[src/rtl/regfile_port_ctrl_pkg.sv]
// Shared definitions for the register-file port controller: default widths,
// FSM state encoding and the number of registers zeroed by a clear sweep.
package regfile_port_ctrl_pkg;

  localparam int DW_DEFAULT  = 16;
  localparam int AW_DEFAULT  = 3;
  localparam int WBQ_DEFAULT = 4;
  localparam int CLEAR_COUNT = 8;
  localparam int CLR_W       = $clog2(CLEAR_COUNT);

  typedef enum logic [1:0] {
    ST_CLEAR = 2'd0,
    ST_RUN   = 2'd1,
    ST_DRAIN = 2'd2
  } state_e;

endpackage

[src/rtl/regfile_wb_fifo.sv]
// Writeback FIFO: in-order queue of pending register writes, plus a
// youngest-match search used to forward operands ahead of the register file.
module regfile_wb_fifo
  import regfile_port_ctrl_pkg::*;
#(
  parameter int DW    = DW_DEFAULT,
  parameter int AW    = AW_DEFAULT,
  parameter int DEPTH = WBQ_DEFAULT
) (
  input  logic          clock,
  input  logic          reset,
  input  logic          i_push,
  input  logic [AW-1:0] i_pushAddr,
  input  logic [DW-1:0] i_pushData,
  input  logic          i_pop,
  input  logic [AW-1:0] i_lookAddr1,
  input  logic [AW-1:0] i_lookAddr2,
  output logic          o_empty,
  output logic          o_full,
  output logic [AW-1:0] o_headAddr,
  output logic [DW-1:0] o_headData,
  output logic          o_hit1,
  output logic          o_hit2,
  output logic [DW-1:0] o_fwd1,
  output logic [DW-1:0] o_fwd2
);

  localparam int PW = (DEPTH > 1) ? $clog2(DEPTH) : 1;
  localparam int CW = $clog2(DEPTH + 1);

  logic [AW-1:0] r_addr [DEPTH];
  logic [DW-1:0] r_data [DEPTH];
  logic [PW-1:0] r_rdPtr;
  logic [PW-1:0] r_wrPtr;
  logic [CW-1:0] r_count;
  logic [PW-1:0] w_rdNext;
  logic [PW-1:0] w_wrNext;

  function automatic logic [PW-1:0] slotOf(input logic [PW-1:0] base, input int offset);
    int s;
    s = int'(base) + offset;
    if (s >= DEPTH) s = s - DEPTH;
    return PW'(s);
  endfunction

  assign w_rdNext   = (r_rdPtr == PW'(DEPTH - 1)) ? '0 : r_rdPtr + PW'(1);
  assign w_wrNext   = (r_wrPtr == PW'(DEPTH - 1)) ? '0 : r_wrPtr + PW'(1);
  assign o_empty    = (r_count == '0);
  assign o_full     = (r_count == CW'(DEPTH));
  assign o_headAddr = r_addr[r_rdPtr];
  assign o_headData = r_data[r_rdPtr];

  always_ff @(posedge clock or negedge reset) begin
    if (!reset) begin
      r_rdPtr <= '0;
      r_wrPtr <= '0;
      r_count <= '0;
    end else begin
      if (i_push) r_wrPtr <= w_wrNext;
      if (i_pop) r_rdPtr <= w_rdNext;
      if (i_push && !i_pop) r_count <= r_count + CW'(1);
      else if (!i_push && i_pop) r_count <= r_count - CW'(1);
    end
  end

  always_ff @(posedge clock) begin
    if (i_push) begin
      r_addr[r_wrPtr] <= i_pushAddr;
      r_data[r_wrPtr] <= i_pushData;
    end
  end

  // Walk oldest to youngest so later matches win; a same-cycle push beats all.
  always_comb begin
    o_hit1 = 1'b0;
    o_hit2 = 1'b0;
    o_fwd1 = '0;
    o_fwd2 = '0;
    for (int i = 0; i < DEPTH; i++) begin
      if (i < int'(r_count)) begin
        if (r_addr[slotOf(r_rdPtr, i)] == i_lookAddr1) begin
          o_hit1 = 1'b1;
          o_fwd1 = r_data[slotOf(r_rdPtr, i)];
        end
        if (r_addr[slotOf(r_rdPtr, i)] == i_lookAddr2) begin
          o_hit2 = 1'b1;
          o_fwd2 = r_data[slotOf(r_rdPtr, i)];
        end
      end
    end
    if (i_push && (i_pushAddr == i_lookAddr1)) begin
      o_hit1 = 1'b1;
      o_fwd1 = i_pushData;
    end
    if (i_push && (i_pushAddr == i_lookAddr2)) begin
      o_hit2 = 1'b1;
      o_fwd2 = i_pushData;
    end
  end

endmodule

[src/rtl/regfile_port_ctrl.sv]
// Register-file port controller: serves two-operand reads with forwarding from
// a writeback queue, drains that queue into the register file and sweeps it to zero.
module regfile_port_ctrl
  import regfile_port_ctrl_pkg::*;
#(
  parameter int DW  = DW_DEFAULT,
  parameter int AW  = AW_DEFAULT,
  parameter int WBQ = WBQ_DEFAULT
) (
  input  logic          clock,
  input  logic          reset,
  input  logic          rq_valid,
  output logic          rq_ready,
  input  logic [AW-1:0] rq_src1,
  input  logic [AW-1:0] rq_src2,
  output logic          op_valid,
  input  logic          op_ready,
  output logic [DW-1:0] op_data1,
  output logic [DW-1:0] op_data2,
  input  logic          wb_valid,
  output logic          wb_ready,
  input  logic [AW-1:0] wb_addr,
  input  logic [DW-1:0] wb_data,
  input  logic          clear_req,
  output logic          busy,
  output logic [AW-1:0] address1,
  output logic [AW-1:0] address2,
  output logic [AW-1:0] writeAddress,
  output logic [DW-1:0] writeData,
  output logic          write,
  input  logic [DW-1:0] data1,
  input  logic [DW-1:0] data2
);

  state_e           r_state;
  state_e           w_nextState;
  logic [CLR_W-1:0] r_clrIdx;
  logic             w_clrLast;
  logic             r_opValid;
  logic [DW-1:0]    r_opData1;
  logic [DW-1:0]    r_opData2;
  logic             w_inRun;
  logic             w_pop;
  logic             w_push;
  logic             w_rqFire;
  logic             w_fifoEmpty;
  logic             w_fifoFull;
  logic [AW-1:0]    w_headAddr;
  logic [DW-1:0]    w_headData;
  logic             w_hit1;
  logic             w_hit2;
  logic [DW-1:0]    w_fwd1;
  logic [DW-1:0]    w_fwd2;

  assign address1  = rq_src1;
  assign address2  = rq_src2;
  assign op_valid  = r_opValid;
  assign op_data1  = r_opData1;
  assign op_data2  = r_opData2;
  assign w_clrLast = (r_clrIdx == CLR_W'(CLEAR_COUNT - 1));
  assign w_push    = wb_valid && wb_ready;
  assign w_rqFire  = rq_valid && rq_ready;

  regfile_wb_fifo #(.DW(DW), .AW(AW), .DEPTH(WBQ)) u_wbFifo (
    .clock       (clock),
    .reset       (reset),
    .i_push      (w_push),
    .i_pushAddr  (wb_addr),
    .i_pushData  (wb_data),
    .i_pop       (w_pop),
    .i_lookAddr1 (rq_src1),
    .i_lookAddr2 (rq_src2),
    .o_empty     (w_fifoEmpty),
    .o_full      (w_fifoFull),
    .o_headAddr  (w_headAddr),
    .o_headData  (w_headData),
    .o_hit1      (w_hit1),
    .o_hit2      (w_hit2),
    .o_fwd1      (w_fwd1),
    .o_fwd2      (w_fwd2)
  );

  always_ff @(posedge clock or negedge reset) begin
    if (!reset) r_state <= ST_CLEAR;
    else        r_state <= w_nextState;
  end

  always_comb begin
    w_nextState = r_state;
    case (r_state)
      ST_CLEAR: if (w_clrLast) w_nextState = ST_RUN;
      ST_RUN:   if (clear_req) w_nextState = ST_DRAIN;
      ST_DRAIN: if (w_fifoEmpty) w_nextState = ST_CLEAR;
      default:  w_nextState = ST_CLEAR;
    endcase
  end

  // Write port is gated by reset so it drops the instant reset asserts.
  always_comb begin
    w_inRun      = reset && (r_state == ST_RUN);
    w_pop        = reset && (r_state != ST_CLEAR) && !w_fifoEmpty;
    rq_ready     = w_inRun && (!r_opValid || op_ready);
    wb_ready     = w_inRun && (!w_fifoFull || w_pop);
    busy         = (r_state != ST_RUN);
    write        = 1'b0;
    writeAddress = '0;
    writeData    = '0;
    if (reset) begin
      if (r_state == ST_CLEAR) begin
        write        = 1'b1;
        writeAddress = AW'(r_clrIdx);
      end else if (!w_fifoEmpty) begin
        write        = 1'b1;
        writeAddress = w_headAddr;
        writeData    = w_headData;
      end
    end
  end

  always_ff @(posedge clock or negedge reset) begin
    if (!reset) r_clrIdx <= '0;
    else if ((r_state == ST_CLEAR) && !w_clrLast) r_clrIdx <= r_clrIdx + CLR_W'(1);
    else r_clrIdx <= '0;
  end

  always_ff @(posedge clock or negedge reset) begin
    if (!reset) begin
      r_opValid <= 1'b0;
      r_opData1 <= '0;
      r_opData2 <= '0;
    end else if (w_rqFire) begin
      r_opValid <= 1'b1;
      r_opData1 <= w_hit1 ? w_fwd1 : data1;
      r_opData2 <= w_hit2 ? w_fwd2 : data2;
    end else if (op_ready) begin
      r_opValid <= 1'b0;
    end
  end

endmodule

[config.mk]
export PLATFORM = asap7
export DESIGN_NAME = regfile_port_ctrl
export DESIGN_NICKNAME = d
export VERILOG_FILES = /design/src/rtl/regfile_port_ctrl_pkg.sv /design/src/rtl/regfile_wb_fifo.sv /design/src/rtl/regfile_port_ctrl.sv
export SDC_FILE = /design/constraint.sdc
export NUM_CORES = 1
export LEC_CHECK = 0
export BUFFER_PORTS_ARGS = -buffer_cell BUFx4_ASAP7_75t_R
export CORE_AREA = 1 1 20 20.2
export CORNER = BC
export CTS_BUF_LIST = BUFx16f_ASAP7_75t_R
export DETAILED_ROUTE_END_ITERATION = 6
export DIE_AREA = 0 0 21 21.2
export GPL_TIMING_DRIVEN = 0
export PLACE_DENSITY = 0.66
export REMOVE_ABC_BUFFERS = 1
export SYNTH_ARGS = -nofsm -noshare
export SYNTH_HDL_FRONTEND = slang
export SYNTH_HIERARCHICAL = 1
export SYNTH_MINIMUM_KEEP_SIZE = 0
export SYNTH_SLANG_ARGS = --single-unit
[constraint.sdc]
# times in ps, capacitances in fF
create_clock -name clock -period 405 [get_ports clock]
set_input_delay 81 -clock clock [delete_from_list [all_inputs] [get_ports clock]]
set_output_delay 81 -clock clock [all_outputs]
set_load 1 [all_outputs]
==> results of run 1 <==
## where the power goes
part           total (uW)  internal, uW  switching (uW)
combinational        3350          1820            1530
sequential           1040           828             215
clock                 737           472             265
total                5130          3120            2010
## flip-flops by register name, indices dropped and copies added (netlist names)
signal and count:
op_data2 16, u_wbFifo/r_data 64, op_data1 16, u_wbFifo/r_rdPtr 2, r_clrIdx 3, u_wbFifo/r_addr 12, r_state 2, u_wbFifo/r_wrPtr 2
op_valid 1, u_wbFifo/r_count 3
## cells by family after synthesis
kind of cell,synth area share (%)
other cells,0.0617
buf+inv,9.13
compound gates,34.4
xor+xnor,2.95
flops,27.6
simple gates,25.8
## critical path: stages, from the launching register on
cell                     delay [ps]
DFFASRHQNx1_ASAP7_75t_R          58
AND3x1_ASAP7_75t_R               32
INVx1_ASAP7_75t_R                16
OA21x2_ASAP7_75t_R               20
AND2x2_ASAP7_75t_R               24
NAND2x1_ASAP7_75t_R              19
NOR3x1_ASAP7_75t_R               56
OR4x1_ASAP7_75t_R                41
AO21x2_ASAP7_75t_R               39
INVx5_ASAP7_75t_R                24
AO21x1_ASAP7_75t_R               19
OA21x2_ASAP7_75t_R               16
## metrics by stage
step / worst slack, ps / std cells / util (%) / TNS [ps]
6_report: 9.33 / 1487 / 46.0 / 0
5_1_grt: -0.168 / 1487 / 46.0 / -0.168
3_3_place_gp: -543 / 1426 / 42.3 / -21592
2_1_floorplan: -354 / 1162 / - / -13160
4_1_cts: 0.807 / 1472 / 45.5 / 0
3_5_place_dp: -189 / 1437 / 43.1 / -5828
## path summary, 6_finish.rpt
kind / to / slack (ps) / from
worst max-delay path: op_data1[4]$_DFFE_PN0P_ / 9 / u_wbFifo/r_count[1]$_DFFE_PN0P_
worst min-delay path: op_valid$_DFFE_PN0P_ / 45 / op_ready
worst max register to register: op_data1[4]$_DFFE_PN0P_ / 9 / u_wbFifo/r_count[1]$_DFFE_PN0P_
worst min register to register: op_valid$_DFFE_PN0P_ / 46 / op_valid$_DFFE_PN0P_
max in group asynchronous: op_data1[8]$_DFFE_PN0P_ / 318 / reset
min in group asynchronous: op_data2[1]$_DFFE_PN0P_ / 48 / reset
## layout make-up
cell class | count | area [um2] | share of cell area [%]
tie | 45 | 1.97 | 1.20
tap | 140 | 4.08 | 2.48
clock inverter | 12 | 1.22 | 0.744
timing repair buffer | 153 | 17.1 | 10.4
inverter | 93 | 4.39 | 2.67
multi-input combinational | 903 | 90.3 | 54.8
clock buffer | 20 | 6.42 | 3.90
sequential | 121 | 39.2 | 23.8
## timing repair
item / 4_1_cts / 5_1_grt
gates resized for setup: 27 / 9
setup buffers: 3 / 13
setup endpoints to repair: 51 / 32
pin swaps: 0 / 8
## per-layer routing
metal	global-route usage [%]	wire length, um	up-vias
M1	-	-	4378
M2	22.3	1390	6165
M3	19.7	1750	701
M4	2.43	342	114
M5	2.29	104	3
M6	0	4	0
M7	0	0	-
## synth_stat cells (all sizes together) (37+ instances only)
cell type / number
AO221: 37
AO21: 222
NOR2: 92
OR2: 70
INV: 93
AND2: 99
NAND2: 114
DFFHQN: 76
BUF: 104
DFFASRHQN: 45
OA21: 87
OA211: 54
==> results.yml, run 1 <==
route:
  drc_errors: 0
  wl_um: 3590
  dr_total_vias: 11400
  first_iter_violations: 292
  drt-vias-per-instance: 7.64
  route.antenna.remaining_nets: 0
  drt_pre_antenna_iters: 4
  post_drt_wl_per_cell_um: 2.41
floorplan:
  die-width_um: 21
  die_h_um: 21.2
  die-area_um2: 445
  fp-row-count: 70
  fp.coreArea_um2: 358
  starting_utilization_of_the_core_area_pct: 39.6
  io_pins: 125
placed_design:
  place.detailed.hpwl_um: 2320
  placed_area_um2: 154
  place.port_buffers: 124
  gp_congestion: 0.555
worst_setup_path:
  critical_path.endpoint_type: "flip-flop"
  critical_path_data_required_time_ps: 436
  r2r.worst_path.cells: 11
  worst-setup-path-type: "reg2reg"
  worstSetupStartpointType: "flip-flop"
  crit_path_max_fanout: 18
  cp_data_arrival_time_ps: 427
logic_synthesis:
  postSynthAreaPerCell_um2: 0.116
  synth.area.top_cells: "DFFHQNx1_ASAP7_75t_R (16%), AO21x1_ASAP7_75t_R (14%), DFFASRHQNx1_ASAP7_75t_R (12%), NAND2x1_ASAP7_75t_R (7.0%), OA21x2_ASAP7_75t_R (6.3%)"
  yosys_warnings: 33
  ys_ff_latch: 121
  synth_top_area_share_pct: 15.6
  synthArstFlopShare_pct: 37.2
  synth_top_cell_by_area: "DFFHQNx1_ASAP7_75t_R"
  synth-seq-area-share_pct: 27.6
  synth_top_flop_cell: "DFFHQNx1_ASAP7_75t_R"
  synth_cell_types: 40
  post_synth_instance_area_um2: 142
  netlist_instances: 1223
cells_and_area:
  finish.instance_area_um2: 165
  drive_gt1_share_pct: 40.7
  syn_to_final_growth_pct: 16.1
  num-fill-cells: 1835
  layout.cells.most_common: "AO21x1_ASAP7_75t_R"
  final_nets: 1397
  n_antenna_cell: 0
  mostFrequentLayoutCells: "AO21x1_ASAP7_75t_R (216), BUFx4_ASAP7_75t_R (124), NAND2x1_ASAP7_75t_R (113)"
sta:
  timing.fmax_mhz: 2530
  timing.max_slew.rel_slack_pct: 11.5
  worst_pin_slew_ps: 283
  setup_viol_count_final: 0
  finalCritPeriodShare_pct: 97.7
  finalClockSkew_ps: 8.13
  fin_crit_ps: 396
  timing.hold.ws_ps: 44.8
  slew_violations: 0
  timing.final.hold_violations: 0
cts:
  tritoncts: "done"
  cts_hold_buffers: 0
  max-clock-path-buffers: 2
  master_cell_of_the_clock_root_buffer: "BUFx16f_ASAP7_75t_R"
  cts-buffers-inserted: 17
  htree_levels: 4
  clock-sinks: 121
  clk_transition_reported_paths_ps: 9
  clock_latency_ps: 52
pwr:
  total_power_uw: 5130
  p_leak_uw: 0.110
  power_density_mw_per_mm2: 31100
  ir_worst_vdd_mv: 9.17
run_status:
  status: "finished, final reports clean"
job:
  cap_violations: 0
global_routing:
  first_global_vias: 10100
  grt.total_usage_pct: 9.61
  grt_pass1_wl_um: 5350
  grt_start_max_net_pins: 80
  grt_remaining_overflow: 0
worst_hold_path:
  hold-path-cell-count: 2
  hold_path.class: "in2reg"
No activity file was read; power rests on OpenSTA's default activity.
==> run 2, diff against run 1 <==
--- a/config.mk
+++ b/config.mk
@@ -10,3 +10,2 @@
 export CORNER = BC
-export CTS_BUF_LIST = BUFx16f_ASAP7_75t_R
 export DETAILED_ROUTE_END_ITERATION = 6
==> constraint.sdc (replaced) <==
# times in ps, capacitances in fF
create_clock -name clock -period 405 [get_ports clock]
set_input_delay 0 -clock clock [delete_from_list [all_inputs] [get_ports clock]]
set_output_delay 0 -clock clock [all_outputs]
set_load 1 [all_outputs]
==> run 2 against run 1 <==
Effect of this change:
- setup slack got worse by 2.4 ps
- clock power decreased by 20%
- routed wire length rose by 4.1%
- final cell count is 14% higher
- global-route usage grew 0.42 points
- sequential share of layout area is 1.8 points lower
- non-clock buffer count increased by 203
- utilization is 3.7 points higher
- first-iteration DRC count increased by 14%
- critical endpoint is now op_data2[2]$_DFFE_PN0P_
==> results.yml, run 2 (synthesized netlist as in run 1, its figures left out) <==
cells_and_area:
  num-fill-cells: 1873
  mostFrequentLayoutCells: "AO21x1_ASAP7_75t_R (216), BUFx2_ASAP7_75t_R (204), BUFx4_ASAP7_75t_R (125)"
  finish.instance_area_um2: 178
  final_nets: 1600
  syn_to_final_growth_pct: 25.3
  final-seq-area_um2: 39.2
  layout.cells.most_common: "AO21x1_ASAP7_75t_R"
  drive_gt1_share_pct: 48.5
  register_with_the_most_flip_flops: "u_wbFifo/r_data"
  cell_count_final_fillers_out: 1690
  largest_register_ffs: 64
  n_antenna_cell: 0
  multiInputGateArea_um2: 90.3
placed_design:
  placement.setup.worst_slack_ps: -189
  gp_congestion: 0.555
  post-place-cells: 1437
  placed_area_um2: 154
  place.detailed.hpwl_um: 2320
  place.port_buffers: 124
global_routing:
  grt_pass1_wl_um: 5670
  first_global_vias: 11100
  grt_remaining_overflow: 0
  grt_start_max_net_pins: 80
  grt.total_usage_pct: 10.0
worst_setup_path:
  critical_path.endpoint_type: "flip-flop"
  worstPathCellList: "BUFx12, BUFx12f, INVx11, AO21x2, AND2x2, OR4x1, NOR2x2, OR4x1, AO21x2, INVx5, AO21x1, OA21x2"
  reg2reg_slack_ps: 7
  cp_data_arrival_time_ps: 446
  r2r.worst_path.cells: 12
  worst-setup-path-type: "reg2reg"
  critPathSlowestCell: "DFFASRHQNx1_ASAP7_75t_R"
  critical_path_data_required_time_ps: 453
  slowest_delay_ps: 46
  crit_path_max_fanout: 71
  timing.rr.end: "op_data2[2]$_DFFE_PN0P_"
  startpoint_of_the_worst_register_to_register_path: "u_wbFifo/r_rdPtr[1]$_DFFE_PN0P_"
  worstSetupStartpointType: "flip-flop"
sta:
  rsz_0062_raised_after_global_routing: "no"
  timing.fmax_mhz: 2510
  worst_pin_slew_ps: 282
  timing.max_slew.rel_slack_pct: 11.8
  final.setup.worst_slack_ps: 6.93
  timing.hold.ws_ps: 1.15
  slew_violations: 0
  setup_viol_count_final: 0
  timing.final.hold_violations: 0
  fin_tns_setup_ps: 0
  fin_crit_ps: 398
  finalCritPeriodShare_pct: 98.3
  finalClockSkew_ps: 4.64
cts:
  clock_latency_ps: 65
  clk_transition_reported_paths_ps: 12
  max-clock-path-buffers: 2
  master_cell_of_the_clock_root_buffer: "BUFx4_ASAP7_75t_R"
  clock-sinks: 121
  tritoncts: "done"
  cts-buffers-inserted: 17
  htree_levels: 4
floorplan:
  fp-row-count: 70
  die-area_um2: 445
  io_pins: 125
  die-width_um: 21
  die_h_um: 21.2
  fp.coreArea_um2: 358
  starting_utilization_of_the_core_area_pct: 39.6
route:
  dr_total_vias: 12200
  route.antenna.remaining_nets: 0
  post_drt_wl_per_cell_um: 2.21
  drc_errors: 0
  wl_um: 3740
  first_iter_violations: 332
  drt_pre_antenna_iters: 5
  drt-vias-per-instance: 7.21
job:
  cap_violations: 0
pwr:
  ir_worst_vdd_mv: 9.10
  power_density_mw_per_mm2: 28600
  p_leak_uw: 0.117
run_status:
  status: "finished, final reports clean"
worst_hold_path:
  hold_path.class: "in2async"
-- run 2: worst max-delay path: cells and delay by family, from the launching register on --
kind,cells,cell delay [ps]
DFF,1,46
buffers and inverters,4,94
and+or+nand+nor,4,92
AOI/OAI and AO/OA,4,110
-- run 2: report_power, final --
| group | leakage (uW) | internal [uW] | total (uW) | switching (uW) |
|---|---|---|---|---|
| registers | 0.0157 | 826 | 1040 | 215 |
| logic | 0.0960 | 1890 | 3450 | 1560 |
| clock network | 0.00556 | 354 | 589 | 235 |
-- run 2: final cells by class --
type | instances | share of cell area, %
multi-input cells | 903 | 50.8
flip-flops and latches | 121 | 22.1
repair buffers | 356 | 18.0
clock buffers | 20 | 2.63
inverters | 93 | 2.47
well taps | 140 | 2.30
tie cells | 45 | 1.11
clock inverters | 12 | 0.689
-- run 2: worst max-delay path by stage --
stage                                     from  slack (ps)                       end  depth (start not counted)
6_report       u_wbFifo/r_rdPtr[1]$_DFFE_PN0P_           7   op_data2[2]$_DFFE_PN0P_                         12
5_1_grt        u_wbFifo/r_rdPtr[1]$_DFFE_PN0P_         0.5  op_data2[13]$_DFFE_PN0P_                         12
4_1_cts        u_wbFifo/r_rdPtr[1]$_DFFE_PN0P_         0.1  op_data2[13]$_DFFE_PN0P_                         12
3_5_place_dp   u_wbFifo/r_rdPtr[0]$_DFFE_PN0P_        -189  op_data2[13]$_DFFE_PN0P_                         12
3_3_place_gp   u_wbFifo/r_rdPtr[1]$_DFFE_PN0P_        -543  op_data2[13]$_DFFE_PN0P_                         10
2_1_floorplan  u_wbFifo/r_rdPtr[1]$_DFFE_PN0P_        -354  op_data2[14]$_DFFE_PN0P_                         10
-- run 2: per-stage QoR --
stage	total power [uW]	util (%)
final	5080	49.6
after global routing	5240	49.6
after CTS	5000	49.2
after detailed placement	4310	43.1
after global placement	4270	42.3
after floorplan	3760	-
-- run 2: repair_timing --
item | 4_1_cts | 5_1_grt
endpoints found under the setup margin | 32 | 32
endpoints found under the hold margin | 157 | 0
setup buffers | 3 | 12
hold buffers | 204 | 0
pin swaps | 0 | 4
gates resized for setup | 25 | 11
-- run 2: per-layer routing --
metal / part of all wire (%) / up-vias / wire length [um] / global-route usage (%)
M4: 9.0 / 98 / 337 / 1.93
M3: 50 / 724 / 1870 / 21.4
M2: 39 / 6577 / 1440 / 23.0
M1: - / 4784 / - / -
M7: 0 / - / 0 / 0
M6: 0 / 0 / 0 / 0
M5: 2.2 / 0 / 83 / 2.11
